`src/rtl/mult_div_unit.sv`:
```
// mult_div_unit: 32-bit iterative multiply/divide unit with HI/LO result registers.
//
// Multiply uses one radix-2 shift-add step per cycle. Divide uses one restoring
// shift-subtract step per cycle. Both work on operand magnitudes, and a final
// cycle applies the result signs. Every operation takes the same time: Start is
// sampled at edge N, and Done is high in the cycle after edge N+33.
//
// Optional feature: define MDU_DIV_EN to build the divide datapath. When it is
// undefined, DIV/DIVU are accepted as one-cycle no-ops that leave HI/LO unchanged.
//
// Ports:
//   clk         clock; all state changes on its rising edge
//   Reset       synchronous active-high reset
//   Start       request an operation; sampled only when Busy=0
//   Op          00 MULT, 01 MULTU, 10 DIV, 11 DIVU
//   Operand_A   multiplicand / dividend
//   Operand_B   multiplier / divisor
//   Write_data  value written by Mthi/Mtlo
//   Mthi, Mtlo  write Write_data into HI / LO while idle
//   HI_out      HI register (product high word / remainder)
//   LO_out      LO register (product low word / quotient)
//   Busy        operation in progress
//   Done        one-cycle pulse when HI/LO take a finished result
module mult_div_unit (
   input  logic        clk,
   input  logic        Reset,
   input  logic        Start,
   input  logic [1:0]  Op,
   input  logic [31:0] Operand_A,
   input  logic [31:0] Operand_B,
   input  logic [31:0] Write_data,
   input  logic        Mthi,
   input  logic        Mtlo,
   output logic [31:0] HI_out,
   output logic [31:0] LO_out,
   output logic        Busy,
   output logic        Done
);

   typedef enum logic [1:0] {StIdle, StRun, StFix} state_e;

   state_e      state_q, state_d;
   logic [4:0]  cnt_q;
   logic        is_div_q;
   logic        neg_lo_q;        // negate the product, or the quotient for a divide
   logic [31:0] acc_hi_q, acc_lo_q, opnd_q;
   logic [31:0] hi_q, lo_q;
   logic        done_q;

   // Operand magnitudes. Unsigned ops pass the raw values through.
   logic        a_neg, b_neg;
   logic [31:0] a_abs, b_abs;
   assign a_neg = ~Op[0] & Operand_A[31];
   assign b_neg = ~Op[0] & Operand_B[31];
   assign a_abs = a_neg ? (32'd0 - Operand_A) : Operand_A;
   assign b_abs = b_neg ? (32'd0 - Operand_B) : Operand_B;

   // Multiply step: {acc_hi, acc_lo} holds the partial product and the remaining
   // multiplier bits. Add the multiplicand when the multiplier LSB is set, then shift right.
   logic [32:0] mul_sum;
   logic [63:0] prod_abs, prod_fix;
   assign mul_sum  = {1'b0, acc_hi_q} + (acc_lo_q[0] ? {1'b0, opnd_q} : 33'd0);
   assign prod_abs = {acc_hi_q, acc_lo_q};
   assign prod_fix = neg_lo_q ? (64'd0 - prod_abs) : prod_abs;

`ifdef MDU_DIV_EN
   // Restoring divide: acc_hi is the partial remainder. acc_lo shifts dividend bits
   // out and quotient bits in. A zero divisor always "fits", which yields an
   // all-ones quotient and leaves the dividend as the remainder.
   logic        neg_hi_q;
   logic [32:0] div_shift, div_diff;
   logic        div_fits;
   logic [31:0] quo_fix, rem_fix;
   assign div_shift = {acc_hi_q, acc_lo_q[31]};
   assign div_diff  = div_shift - {1'b0, opnd_q};
   assign div_fits  = ~div_diff[32];
   assign quo_fix   = neg_lo_q ? (32'd0 - acc_lo_q) : acc_lo_q;
   assign rem_fix   = neg_hi_q ? (32'd0 - acc_hi_q) : acc_hi_q;
`endif

   always_comb begin
      state_d = state_q;
      unique case (state_q)
         StIdle: begin
            if (Start) begin
`ifdef MDU_DIV_EN
               state_d = StRun;
`else
               state_d = Op[1] ? StFix : StRun;
`endif
            end
         end
         StRun:   if (cnt_q == 5'd31) state_d = StFix;
         StFix:   state_d = StIdle;
         default: state_d = StIdle;
      endcase
   end

   always_ff @(posedge clk) begin
      if (Reset) state_q <= StIdle;
      else       state_q <= state_d;
   end

   always_ff @(posedge clk) begin
      if (Reset) begin
         cnt_q    <= 5'd0;
         is_div_q <= 1'b0;
         neg_lo_q <= 1'b0;
         acc_hi_q <= 32'd0;
         acc_lo_q <= 32'd0;
         opnd_q   <= 32'd0;
         hi_q     <= 32'd0;
         lo_q     <= 32'd0;
         done_q   <= 1'b0;
`ifdef MDU_DIV_EN
         neg_hi_q <= 1'b0;
`endif
      end else begin
         done_q <= 1'b0;
         unique case (state_q)
            StIdle: begin
               if (Start) begin
                  is_div_q <= Op[1];
                  cnt_q    <= 5'd0;
                  acc_hi_q <= 32'd0;
`ifdef MDU_DIV_EN
                  if (Op[1]) begin
                     acc_lo_q <= a_abs;
                     opnd_q   <= b_abs;
                     // A zero divisor keeps the all-ones quotient unsigned.
                     neg_lo_q <= (a_neg ^ b_neg) && (Operand_B != 32'd0);
                     neg_hi_q <= a_neg;
                  end else
`endif
                  begin
                     acc_lo_q <= b_abs;
                     opnd_q   <= a_abs;
                     neg_lo_q <= a_neg ^ b_neg;
                  end
               end else begin
                  if (Mthi) hi_q <= Write_data;
                  if (Mtlo) lo_q <= Write_data;
               end
            end
            StRun: begin
               cnt_q <= cnt_q + 5'd1;
`ifdef MDU_DIV_EN
               if (is_div_q) begin
                  acc_hi_q <= div_fits ? div_diff[31:0] : div_shift[31:0];
                  acc_lo_q <= {acc_lo_q[30:0], div_fits};
               end else
`endif
               begin
                  acc_hi_q <= mul_sum[32:1];
                  acc_lo_q <= {mul_sum[0], acc_lo_q[31:1]};
               end
            end
            StFix: begin
               done_q <= 1'b1;
`ifdef MDU_DIV_EN
               if (is_div_q) begin
                  hi_q <= rem_fix;
                  lo_q <= quo_fix;
               end else
`else
               if (!is_div_q)
`endif
               begin
                  hi_q <= prod_fix[63:32];
                  lo_q <= prod_fix[31:0];
               end
            end
            default: ;
         endcase
      end
   end

   assign HI_out = hi_q;
   assign LO_out = lo_q;
   assign Busy   = (state_q != StIdle);
   assign Done   = done_q;

endmodule
```
`config.mk`:
```
export PLATFORM = ihp-sg13g2
export DESIGN_NAME = mult_div_unit
export DESIGN_NICKNAME = d
export VERILOG_FILES = /design/src/rtl/mult_div_unit.sv
export SDC_FILE = /design/constraint.sdc
export NUM_CORES = 1
export LEC_CHECK = 0
export BUFFER_PORTS_ARGS = -buffer_cell sg13g2_buf_4
export CORE_UTILIZATION = 60
export DETAILED_ROUTE_END_ITERATION = 8
export GPL_ROUTABILITY_DRIVEN = 0
export GPL_TIMING_DRIVEN = 0
export PLACE_DENSITY = 0.82
export SLEW_MARGIN = 30
export SYNTH_ARGS = -nofsm -noshare
export SYNTH_HDL_FRONTEND = slang
export SYNTH_SLANG_ARGS = --single-unit
```
`constraint.sdc`:
```
create_clock -name clk -period 4.6 [get_ports clk]
set_input_delay 0.92 -clock clk [delete_from_list [all_inputs] [get_ports clk]]
set_output_delay 0.92 -clock clk [all_outputs]
set_load 0.01 [all_outputs]
```
# [Word-level counts from Yosys, hierarchy flattened]
# Cells that the tools add are included.
[word_totals] register_bits=170 output_inout_bits=66 word_cells=60 in_bits=103
[classes] eq_ne=9 bitwise_logic=4 reduce_logical=9 add_sub_neg=5 muxes=23
[op_table] cell="two-way mux 32 bit" n=11
[op_table] cell="case mux 32 bit (2 select lines)" n=4
[op_table] cell="two-way mux 64 bit" n=1
[op_table] cell="subtractor 1 x 32 -> 32 bit, first input constant" n=2
[op_table] cell="subtractor 1 x 64 -> 64 bit, first input constant" n=1
[op_table] cell="adder 32 x 32 -> 33 bit" n=1
[op_table] cell="!= test 2 bit, second input constant" n=6
[op_table] cell="case mux 5 bit (2 select lines)" n=1
[op_table] cell="AND reduction 4 bit" n=2
[op_table] cell="two-way mux 2 bit" n=3
[op_table] cell="AND reduction 2 bit" n=3
[op_table] cell="nonzero test 2 bit" n=3
[op_table] cell="adder 5 x 1 -> 5 bit, second input constant" n=1
[op_table] cell="== test 5 bit, second input constant" n=1
[op_table] cell="two-way mux 5 bit" n=1
[op_table] cell="case mux 2 bit (2 select lines)" n=1
[op_table] cell="bitwise AND 1 bit" n=2
[op_table] cell="== test 2 x 1 -> 1 bit, second input constant" n=1
[op_table] cell="== test 2 bit, second input constant" n=1
[op_table] cell="zero test 2 bit" n=1
[op_table] cell="two-way mux 1 bit" n=1
[op_table] cell="inverter 1 bit" n=1
[op_table] cell="bitwise XOR 1 bit" n=1

# [Depth between registers and ports, before layout]
# Gate-level depths: netlist of the first run.
[depth] depth_word=5 depth_mapped=20 mapped_depth_nobuf=16

# [Worst setup path after synthesis of the first run]
# OpenSTA, ideal clock, no wires.
[synth_path] path_type="input to register" from="input Operand_A[1]" to="register opnd_q[30]" stages=20 t_arrival_ps=3119 setup_slack_ps=1356 n_path_buf=4 t_required_ps=4475 setup_ps=125 path_cell_list="buf_4 > nor4_2 > and4_1 > buf_2 > and4_1 > nand2b_2 > nor4_2 > nand4_1 > nor3_2 > nand2b_2 > or4_1 > buf_4 > or4_1 > or2_1 > buf_4 > nor4_2 > nor2_1 > xor2_1 > nand2_2 > a21oi_2"
[synth_between] elab_chain_len=2
[synth_rtl] element="start: declaration" line_no="29" rtl="input logic [31:0] Operand_A,"
[synth_rtl] element="subtractor 1 x 32 -> 32 bit" line_no="55" rtl="assign a_abs = a_neg ? (32'd0 - Operand_A) : Operand_A;"
[synth_rtl] element="two-way mux 32 bit" line_no="55"
[synth_rtl] element="end signal: assignment" line_no="137" rtl="opnd_q <= a_abs;"
[synth_rtl] element="end: declaration" line_no="46" rtl="logic [31:0] acc_hi_q, acc_lo_q, opnd_q;"
# Every way passes these cells.
# A chain may end at the register's enable or synchronous reset.

# [Worst setup path in the final report of the first run]
[layout_path] from="register acc_lo_q[0]" to="register acc_hi_q[16]"
[layout_between] elab_chain_len=3
[layout_rtl] element="start: declaration" line_no="46"
[layout_rtl] element="start signal: assignment" line_no="136" rtl="acc_lo_q <= b_abs;"
[layout_rtl] element="start signal: assignment" line_no="155" rtl="acc_lo_q <= {mul_sum[0], acc_lo_q[31:1]};"
[layout_rtl] element="two-way mux 32 bit" line_no="62" rtl="assign mul_sum = {1'b0, acc_hi_q} + (acc_lo_q[0] ? {1'b0, opnd_q} : 33'd0);"
[layout_rtl] element="adder 32 x 32 -> 33 bit" line_no="62"
[layout_rtl] element="case mux 32 bit (2 select lines)" line_no="120" rtl="unique case (state_q)"
[layout_rtl] element="end signal: assignment" line_no="154" rtl="acc_hi_q <= mul_sum[32:1];"
[layout_rtl] element="end: declaration" line_no="46"
# Every way passes these cells.

==> impl_results.md, run 1 <==
* Status: complete, but fails checks
* Failing checks: max-fanout violations
* FMAX at 0.261 GHz
* PD cells at around 150 nW/µm²
* Final wirelength at 65000 µm
* Comb power frac at 16.4%
* Vias in the first global route at 13700
* Sequential fraction of design power at between 40% and 50%
* GRT overflow at 0
* Int Pwr at around 3.5 mW
* TNS Setup at 0 ns
* Register area share after synthesis at 35.7%
* Final #Nets at ~2400
* Post-route ant nets at 0
* Detailed-route DRC error count at 0
* Mean Syn Cell Area at 13.2 µm²
* Dpl hpwl at around 53000 µm
* Prevailing post-synth register cell: dfrbpq_1
* Most common cell in the synthesized netlist: a21oi_1
* Hold Path End: LO_out[5]
* RSZ-0062 raised after global routing: false
* Die area at 53900 µm²
* Reg2reg path depth at 20
* Reg clk slew, reported paths at 0.03 ns
* CTS tree: done
* Share of the synthesized area in the top cell type at between 30 and 40%
* Critical Path Start Type: flip-flop
* Switch Pwr at 1.00 mW
* DR vias at 14200
* CP Capture Type: flip-flop
* GRT Util Overall at 15.8%
* # H-tree levels at 5
* Peak VDD IR at between 0.005 and 0.006 V
* Initial DRT Pass Iterations at 5
* Largest cells by area after synthesis: dfrbpq_1, xnor2_1, a21oi_1
* Syn Std Cell Area at 23300 µm²
* FF-to-FF Start: acc_lo_q[0]
* Critical Path RT at 4.87 ns
* Yosys top cell by area: dfrbpq_1
* Post-synthesis register bit count at 170
* Period utilization at 83.3%
* Yosys cell types at 37
* Synthesis Warnings at 1
* Layout cell share with drive strength beyond 1 at 12.1%
* Tap cells at 0
* Leak at 726 nW
* Drt wl/cell at 28.6 µm
* Reg-to-reg slack, setup at 0.77 ns
* Largest net degree at the start of global routing at 17
* Clk_skew at 0.0119 ns
* I/O pin count at roughly 170
* Final setup violating endpoints at 0
* Number of cells in the finished layout apart from fillers at 2274
* Root buf cell: buf_8
* Die Ht at 232 µm
* Clock power frac at 35.1%
* First-pass GRT wire length at 98400 µm
* Drt initial violations at 1259
* Total CTS buffers at slightly below 50
* ANT cells at 0
* Row count at 51
* Metal4 usage at less than 1%
* R2r endpoint: acc_hi_q[16]
* Hold Crit Class: reg2reg
* Worst Hold Depth at 2
* Synth cell count leaders: a21oi_1, nand2_1, o21ai_1
* Worst slew pin tran at 0.315 ns
* Clk Latency, worst-skew pair at 0.38 ns
* Critical path data arrival time at a little over 4 ns
* Layout fillers at 1735
* Max-slew headroom at 87.5%
* Hold Crit Start: LO_out[5]
* CP Max Fanout at 8
* GR Util Metal3 at 25.6%
* Max-fanout violation count at 1
* Post-CTS Resized at 0
* Setup bufs post-CTS at 0
* Metal2 Usage GRT at 37.9%
* Critical path class: reg2reg
* Fin. Hold Viols at 0
* Final slew viol count at 0
* Die extent in x at around 230 µm
* Sink Count at 170
* Cts hold-fix bufs at 0
* Area Growth Syn to Fin at 25.6%
* Input/output buffers at roughly 160
* Tot Pwr at roughly 4.5 mW
* Core Footprint at 37900 µm²
* Initial Util at 61.5%
* Post-Place Cells at 2215
* DR vias/cell at 6.25
* Clock tree buffer depth at 3
* Mapped Cells at approximately 1800
* Final min period at 3.83 ns
* Sw Share at 22.5%
* Max cap viols at 0
* Grt peak-use layer: Metal2
* Antenna violations before repair at 0
sequential cells by signal (all words and copies together), names as in the netlist, 2 cells and up:
register  flops
acc_lo_q     32
HI_out       32
state_q       2
opnd_q       32
cnt_q         5
LO_out       32
acc_hi_q     32
critical path, cell delays in order, from the launching register on:
cell      delay [ns]
dfrbpq_1        0.19
buf_4           0.11
buf_1           0.18
buf_8           0.14
buf_1           0.21
buf_1           0.17
buf_1           0.22
buf_1           0.15
buf_1           0.18
buf_1           0.15
buf_1           0.21
buf_1           0.19
buf_1           0.20
buf_1           0.25
buf_1           0.27
buf_1           0.20
buf_1           0.30
nand2_1         0.13
xnor2_1         0.13
a22oi_1         0.10
nor2_1          0.05
layout make-up:
cell class / count / area (µm²) / share of cell area (%)
Multi-Input combinational cell: 1308 / 12800 / 43.6
Sequential cell: 170 / 8330 / 28.4
Timing Repair Buffer: 283 / 3190 / 10.9
Buffer: 235 / 1940 / 6.62
Clock buffer: 49 / 1500 / 5.13
Tie cell: 170 / 1230 / 4.21
Inverter: 49 / 267 / 0.910
Clock inverter: 10 / 54.4 / 0.186
power groups by stage:
stage	clock network (mW)	registers, mW	logic, mW
finish	1.56	2.16	0.730
global placement	0	2.18	0.652
CTS	1.56	2.16	0.712
detailed placement	0	2.18	0.705
global route	1.63	2.17	0.792
floorplan	0	2.18	0.405
cells in the final DEF, fill, tap and decap left out, drive strengths merged, types with 16 or more instances in the layout:
master  instances
a21o           16
a21oi         216
a22oi          75
buf           567
dfrbpq        170
inv            59
nand2         198
nand2b         26
nand3          34
nor2          187
nor2b          17
nor3           55
o21ai         196
or2            16
tiehi         170
xnor2         135
xor2           56
how the worst max path moves through the flow:
stage / slack (ns) / depth (start not counted) / end / startpoint
6_report: 0.77 / 20 / acc_hi_q[16] / acc_lo_q[0]
5_1_grt: 0.62 / 20 / acc_hi_q[8] / acc_lo_q[0]
4_1_cts: 0.96 / 20 / acc_hi_q[3] / acc_lo_q[0]
3_5_place_dp: 0.97 / 20 / acc_hi_q[16] / acc_lo_q[0]
3_3_place_gp: 1.09 / 20 / opnd_q[30] / Operand_A[1]
2_1_floorplan: 1.36 / 20 / opnd_q[30] / Operand_A[1]
routing by layer:
metal / up-vias / part of all wire (%) / wire length [µm]
Metal5: - / 0.16 / 104
Metal4: 20 / 8.4 / 5430
Metal3: 868 / 46 / 29900
Metal2: 6471 / 45 / 29500
Metal1: 6864 / - / -
through the flow:
step | hold WS, ns | cell area, µm² | utilization, % | worst slack [ns]
after floorplan | 0.278 | 24600 | - | 1.36
after global placement | 0.290 | 26800 | 70.7 | 1.09
after detailed placement | 0.293 | 27700 | 73.1 | 0.969
after CTS | 0.300 | 29300 | 77.2 | 0.961
after global routing | 0.330 | 29300 | 77.2 | 0.620
final | 0.304 | 29300 | 77.2 | 0.767
cell families (layout without fill, tap and decap cells):
family,Yosys count,in the layout,synth area share [%]
DFF,170,170,35.7
other,1,170,0.0311
muxes,1,1,0.0778
AOI/OAI and AO/OA,518,518,21.4
buffers and inverters,284,626,9.46
and+or+nand+nor,598,598,21.5
xor gates and xnor gates,191,191,11.9
(Power assumes the default switching activity.)
==> run 2, diff against run 1 <==
==> constraint.sdc (replaced) <==
create_clock -name clk -period 3.56 [get_ports clk]
set_input_delay 0.712 -clock clk [delete_from_list [all_inputs] [get_ports clk]]
set_output_delay 0.712 -clock clk [all_outputs]
set_load 0.01 [all_outputs]
==> run 2 against run 1 <==
Compared with the run above: the flow still finishes with violations (max-fanout violations); first-iteration DRC count is 0.48% lower; clock-buffer cell count stayed put; total power is 29% higher; core utilization hardly changed; die area stayed put; hold slack hardly changed; cell count stayed put; design area hardly changed; critical path type unchanged; wire length hardly changed; setup slack worse by 0.54 ns; sequential power is 30% higher; global-route usage hardly changed.
==> impl_results.md, run 2 (synthesized netlist as in run 1, its figures left out) <==
* Input/output buffers at 157 (unchanged)
* Hold Crit Start: LO_out[5]
* Clk Latency, worst-skew pair at 0.38 ns (about the same)
* ANT cells at 0 (unchanged)
* CP Capture Type: flip-flop
* DR vias at 14200 (+0.13%)
* Vias in the first global route at 13700 (+0.022%)
* Layout cell share with drive strength beyond 1 at 12.3% (+0.22 points)
* R2r endpoint: acc_hi_q[16]
* Tap cells at 0 (unchanged)
* Reg2reg path depth at 20 (unchanged)
* Final wirelength at 65000 µm (about the same)
* Most common cell after layout, fill and taps aside: buf_1
* Final #Nets at 2369 (unchanged)
* Row count at 51 (unchanged)
* Worst slew pin tran at 0.305 ns (-0.00958 ns)
* Initial Util at 61.5% (unchanged)
* WL Metal2 at 29800 µm (+0.84%)
* Critical Path Start Type: flip-flop
* Layout fillers at 1736 (+0.058%)
* Post-route ant nets at 0 (unchanged)
* Critical Path RT at 3.82 ns (-1.05 ns)
* Fin. Hold Viols at 0 (unchanged)
* Final min period at 3.33 ns (-0.504 ns)
* Total CTS buffers at 49 (unchanged)
* # H-tree levels at 5 (unchanged)
* WL Metal4 at 5210 µm (-4.1%)
* Final setup violating endpoints at 0 (unchanged)
* Root buf cell: buf_8
* Critical path class: reg2reg
* Die extent in x at 232 µm (unchanged)
* CP Max Fanout at 8 (unchanged)
* Die Ht at 232 µm (unchanged)
* Final hold slack at 0.304 ns (-0.000210 ns)
* Detailed-route DRC error count at 0 (unchanged)
* Clk_skew at 0.0116 ns (-0.000317 ns)
* Peak VDD IR at 0.00712 V (+30%)
* Hold Crit Class: reg2reg
* Initial DRT Pass Iterations at 5 (unchanged)
* Period utilization at 93.5% (+10 points)
* Antenna violations before repair at 0 (unchanged)
* I/O pin count at 169 (unchanged)
* Reg clk slew, reported paths at 0.03 ns (about the same)
* Dpl hpwl at 52800 µm (unchanged)
* Largest net degree at the start of global routing at 17 (unchanged)
* Max cap viols at 0 (unchanged)
* Core Footprint at 37900 µm² (unchanged)
* Worst Hold Depth at 2 (unchanged)
* FF-to-FF Start: acc_lo_q[0]
* Drt initial violations at 1253 (-0.48%)
* Drt wl/cell at 28.6 µm (about the same)
* Failing checks: max-fanout violations
* Max-fanout violation count at 1 (unchanged)
* Hold Path End: LO_out[5]
* Reg-to-reg slack, setup at 0.23 ns (-0.54 ns)
* Die area at 53900 µm² (unchanged)
* Clock tree buffer depth at 3 (unchanged)
* Leak at 726 nW (about the same)
* DR vias/cell at 6.26 (+0.13%)
* Max-slew headroom at 87.8% (+0.38 points)
* Register Area at 8330 µm² (unchanged)
* Most frequent cells in the layout: buf_1, a21oi_1, nand2_1, o21ai_1, nor2_1
* CTS tree: done
* Setup bufs post-CTS at 0 (unchanged)
* GRT Util Overall at 15.8% (about the same)
* RSZ-0062 raised after global routing: false
* PD cells at 197 nW/µm² (+29%)
* Area of the multi-input gates at 12800 µm² (unchanged)
* Metal3 routed WL at 29800 µm (-0.22%)
* Post-route cell area at 29300 µm² (about the same)
* First-pass GRT wire length at 98400 µm (about the same)
* GRT overflow at 0 (unchanged)
* Sink Count at 170 (unchanged)
* Area Growth Syn to Fin at 25.7% (about the same)
* Status: complete, but fails checks
* Placed Area at 27700 µm² (unchanged)
* FMAX at 0.300 GHz (+15%)
* Critical path data arrival time at 3.59 ns (-0.51 ns)
* Final slew viol count at 0 (unchanged)
[run 2: changes by cell type in the layout (fill, tap and decap cells not counted)]
cell   change
buf_4      +1
buf_2      +4
buf_1      -5
[run 2: worst max-delay path, cell delays in order (launching register included)]
cell,delay (ns)
dfrbpq_1,0.20
buf_4,0.11
buf_1,0.18
buf_8,0.13
buf_2,0.14
buf_1,0.14
buf_2,0.17
buf_1,0.13
buf_1,0.18
buf_1,0.15
buf_1,0.20
buf_1,0.19
buf_1,0.20
buf_2,0.20
buf_2,0.19
buf_1,0.18
buf_4,0.19
nand2_1,0.08
xnor2_1,0.12
a22oi_1,0.10
nor2_1,0.05
[run 2: cell type report]
| type | count | area share (%) |
|---|---|---|
| flip-flops and latches | 170 | 28.4 |
| multi-input cells | 1308 | 43.6 |
| tie cells | 170 | 4.21 |
| clock buffers | 49 | 5.13 |
| clock inverters | 10 | 0.186 |
| inverters | 49 | 0.910 |
| plain buffers | 235 | 6.62 |
| repair buffers | 283 | 10.9 |
[run 2: how the worst max path moves through the flow]
stage / startpoint / endpoint / slack, ns
after global placement: Operand_A[1] / opnd_q[30] / 0.26
after floorplan: Operand_A[1] / opnd_q[30] / 0.52
after global routing: acc_lo_q[0] / acc_hi_q[8] / 0.09
final: acc_lo_q[0] / acc_hi_q[16] / 0.23
after detailed placement: acc_lo_q[0] / acc_hi_q[16] / -0.07
after CTS: acc_lo_q[0] / acc_hi_q[16] / 0.03
[run 2: per-layer routing]
layer,GRT usage (%),vias up,part of all wire (%)
Metal4,0.920,21,8.0
Metal3,25.7,826,46
Metal1,-,6863,-
Metal5,0,-,0.25
Metal2,37.9,6531,46
[run 2: power by group]
part | switching, mW | total [mW] | internal (mW)
Sequential | 0.0449 | 2.80 | 2.75
Combinational | 0.572 | 0.945 | 0.372
Clock | 0.681 | 2.02 | 1.34
[run 2: per-stage QoR]
step                      power [mW]  utilization, %  std cells  setup slack (ns)  TNS (ns)
after floorplan                 3.34               -       1932             0.524         0
after global placement          3.65            70.7       2089             0.257         0
after detailed placement        3.73            73.1       2215           -0.0707    -0.413
after CTS                       5.73            77.2       2274            0.0345         0
after global routing            5.93            77.3       2274            0.0876         0
final                           5.76            77.3       2274             0.231         0
[run 2: repair_timing]
action / 4_1_cts / 5_1_grt
endpoints found under the setup margin: 7 / 8
hold buffers: 0 / 0
resized for setup: 1 / 5
==> run 3, diff against run 2 <==
--- a/config.mk
+++ b/config.mk
@@ -11,6 +11,7 @@
 export GPL_ROUTABILITY_DRIVEN = 0
 export GPL_TIMING_DRIVEN = 0
 export PLACE_DENSITY = 0.82
+export RECOVER_POWER = 100
 export SLEW_MARGIN = 30
 export SYNTH_ARGS = -nofsm -noshare
 export SYNTH_HDL_FRONTEND = slang
==> run 3 against run 2 <==
Compared with the run above: the run still ends with max-fanout violations unresolved; via count is 0.16% higher; maximum frequency shrank 0.12%; non-clock buffer count unchanged; highest routed layer unchanged; sequential power about the same; first-iteration DRC count fell by 2.1%; clock power hardly changed; cell count is the same; largest power group unchanged; core utilization down 1.0 points; clock-buffer cell count unchanged; combinational power down 3.5%; die area did not move.
==> impl_results.md, run 3 (synthesized netlist as in run 1, its figures left out) <==
* Drt initial violations at 1227 (-2.1%)
* Tot Pwr at 5.72 mW (-0.77%)
* Die Ht at 232 µm (unchanged)
* Hold Crit Start: LO_out[5]
* Worst Hold Depth at 2 (unchanged)
* Die area at 53900 µm² (unchanged)
* Status: complete, but fails checks
* Failing checks: max-fanout violations
* Core Footprint at 37900 µm² (unchanged)
* Dpl hpwl at 52800 µm (unchanged)
* Most frequent cells in the layout: buf_1, a21oi_1, nand2_1, o21ai_1, nor2_1
* Final min period at 3.33 ns (+0.00416 ns)
* CTS tree: done
* Tap cells at 0 (unchanged)
* Clk_skew at 0.0117 ns (+0.0000930 ns)
* Layout cell share with drive strength beyond 1 at 8.58% (-3.7 points)
* Die extent in x at 232 µm (unchanged)
* Setup bufs post-CTS at 0 (unchanged)
* R2r endpoint: acc_hi_q[16]
* Peak VDD IR at 0.00715 V (+0.41%)
* First-pass GRT wire length at 98400 µm (unchanged)
* Reg2reg path depth at 20 (unchanged)
* Max-fanout violation count at 1 (unchanged)
* I/O pin count at 169 (unchanged)
* Metal4 usage at 0.920% (unchanged)
* Metal2 Usage GRT at 37.9% (unchanged)
* FF-to-FF Start: acc_lo_q[0]
* Placed Area at 27700 µm² (unchanged)
* Antenna violations before repair at 0 (unchanged)
* Clk Latency, worst-skew pair at 0.38 ns (about the same)
* Leak at 730 nW (+0.52%)
* FMAX at 0.300 GHz (-0.12%)
* Vias in the first global route at 13700 (unchanged)
* CP Max Fanout at 8 (unchanged)
* Root buf cell: buf_8
* Hold Path End: LO_out[5]
* # H-tree levels at 5 (unchanged)
* Critical Path Start Type: flip-flop
* Worst slew pin tran at 0.308 ns (+0.00295 ns)
* Detailed-route DRC error count at 0 (unchanged)
* GRT Util Overall at 15.8% (unchanged)
* Post-route ant nets at 0 (unchanged)
* Fin. Hold Viols at 0 (unchanged)
* Sink Count at 170 (unchanged)
* Grt peak-use layer: Metal2
* Drt wl/cell at 28.5 µm (-0.13%)
* Initial Util at 61.5% (unchanged)
* Reg-to-reg slack, setup at 0.23 ns (about the same)
* Final #Nets at 2369 (unchanged)
* GRT overflow at 0 (unchanged)
* Critical Path RT at 3.82 ns (about the same)
* Hold Crit Class: reg2reg
* Max cap viols at 0 (unchanged)
* Reg clk slew, reported paths at 0.03 ns (about the same)
* CP Capture Type: flip-flop
* PD cells at 198 nW/µm² (+0.56%)
* Post-route cell area at 28900 µm² (-1.3%)
* Clock tree buffer depth at 3 (unchanged)
* RSZ-0062 raised after global routing: false
* ANT cells at 0 (unchanged)
* Final wirelength at 64900 µm (-0.13%)
* Final slew viol count at 0 (unchanged)
* Row count at 51 (unchanged)
* DR vias at 14300 (+0.16%)
* Largest net degree at the start of global routing at 17 (unchanged)
* Input/output buffers at 157 (unchanged)
* Critical path data arrival time at 3.60 ns (about the same)
* Max-slew headroom at 87.7% (-0.12 points)
* Initial DRT Pass Iterations at 5 (unchanged)
* Most common cell after layout, fill and taps aside: buf_1
* Final setup violating endpoints at 0 (unchanged)
* GR Util Metal3 at 25.7% (unchanged)
* Total CTS buffers at 49 (unchanged)
* Period utilization at 93.6% (+0.12 points)
* Critical path class: reg2reg
* Area Growth Syn to Fin at 24.0%
* DR vias/cell at 6.27 (+0.16%)
==> run 3: cell count changes in the layout (fill, tap and decap cells not counted), moves of 3 or more <==
cell           delta
buf_4            -72
buf_1            +52
dlygate4sd2_1    +27
buf_2             -7
nor4_1            +3
nor4_2            -3
==> run 3: what timing repair did <==
action | in CTS | in global routing
resized for setup | 1 | 5
endpoints found under the setup margin | 7 | 8
gates cloned | 0 | 0
hold buffers | 0 | 0
==> run 3: layout make-up <==
type / count / area [µm²]
Timing Repair Buffer: 283 / 2920
Clock buffer: 49 / 1500
Inverter: 49 / 267
Clock inverter: 10 / 54.4
Tie cell: 170 / 1230
Sequential cell: 170 / 8330
Buffer: 235 / 1890
Multi-Input combinational cell: 1308 / 12700
Fill cell: 1786 / 9010
==> run 3: worst max path at each step <==
stage	startpoint	to	slack, ns	cells past startpoint
floorplan	Operand_A[1]	opnd_q[30]	0.52	20
global placement	Operand_A[1]	opnd_q[30]	0.26	20
detailed placement	acc_lo_q[0]	acc_hi_q[16]	-0.07	20
CTS	acc_lo_q[0]	acc_hi_q[16]	0.03	20
global route	Operand_A[1]	opnd_q[30]	0.05	20
finish	acc_lo_q[0]	acc_hi_q[16]	0.23	20
==> run 3: critical path: stages, from the launching register on <==
cell and delay (ns):
dfrbpq_1 0.19, buf_1 0.13, buf_1 0.21, buf_8 0.14
buf_2 0.14, buf_1 0.14, buf_2 0.16, buf_1 0.13
buf_1 0.18, buf_1 0.15, buf_1 0.19, buf_1 0.18
buf_1 0.19, buf_2 0.19, buf_2 0.19, buf_1 0.18
buf_4 0.19, nand2_1 0.08, xnor2_1 0.11, a22oi_1 0.10
nor2_1 0.05
==> run 3: routing by layer <==
layer,wire [µm],vias to the layer above
Metal3,29800,845
Metal1,-,6865
Metal4,5540,20
Metal5,144,-
Metal2,29400,6534
==> run 3: stage by stage <==
| stage | setup slack [ns] | instances | hold WS [ns] | TNS (ns) | util (%) |
|---|---|---|---|---|---|
| 6_report | 0.227 | 2274 | 0.298 | 0 | 76.3 |
| 5_1_grt | 0.0519 | 2274 | 0.326 | 0 | 76.3 |
| 4_1_cts | 0.0345 | 2274 | 0.300 | 0 | 77.2 |
| 3_5_place_dp | -0.0707 | 2215 | 0.293 | -0.413 | 73.1 |
| 3_3_place_gp | 0.257 | 2089 | 0.290 | 0 | 70.7 |
| 2_1_floorplan | 0.524 | 1932 | 0.278 | 0 | - |
==> run 3: where the power goes <==
group	internal (mW)	switching, mW
clock network	1.34	0.674
registers	2.75	0.0405
logic	0.341	0.571
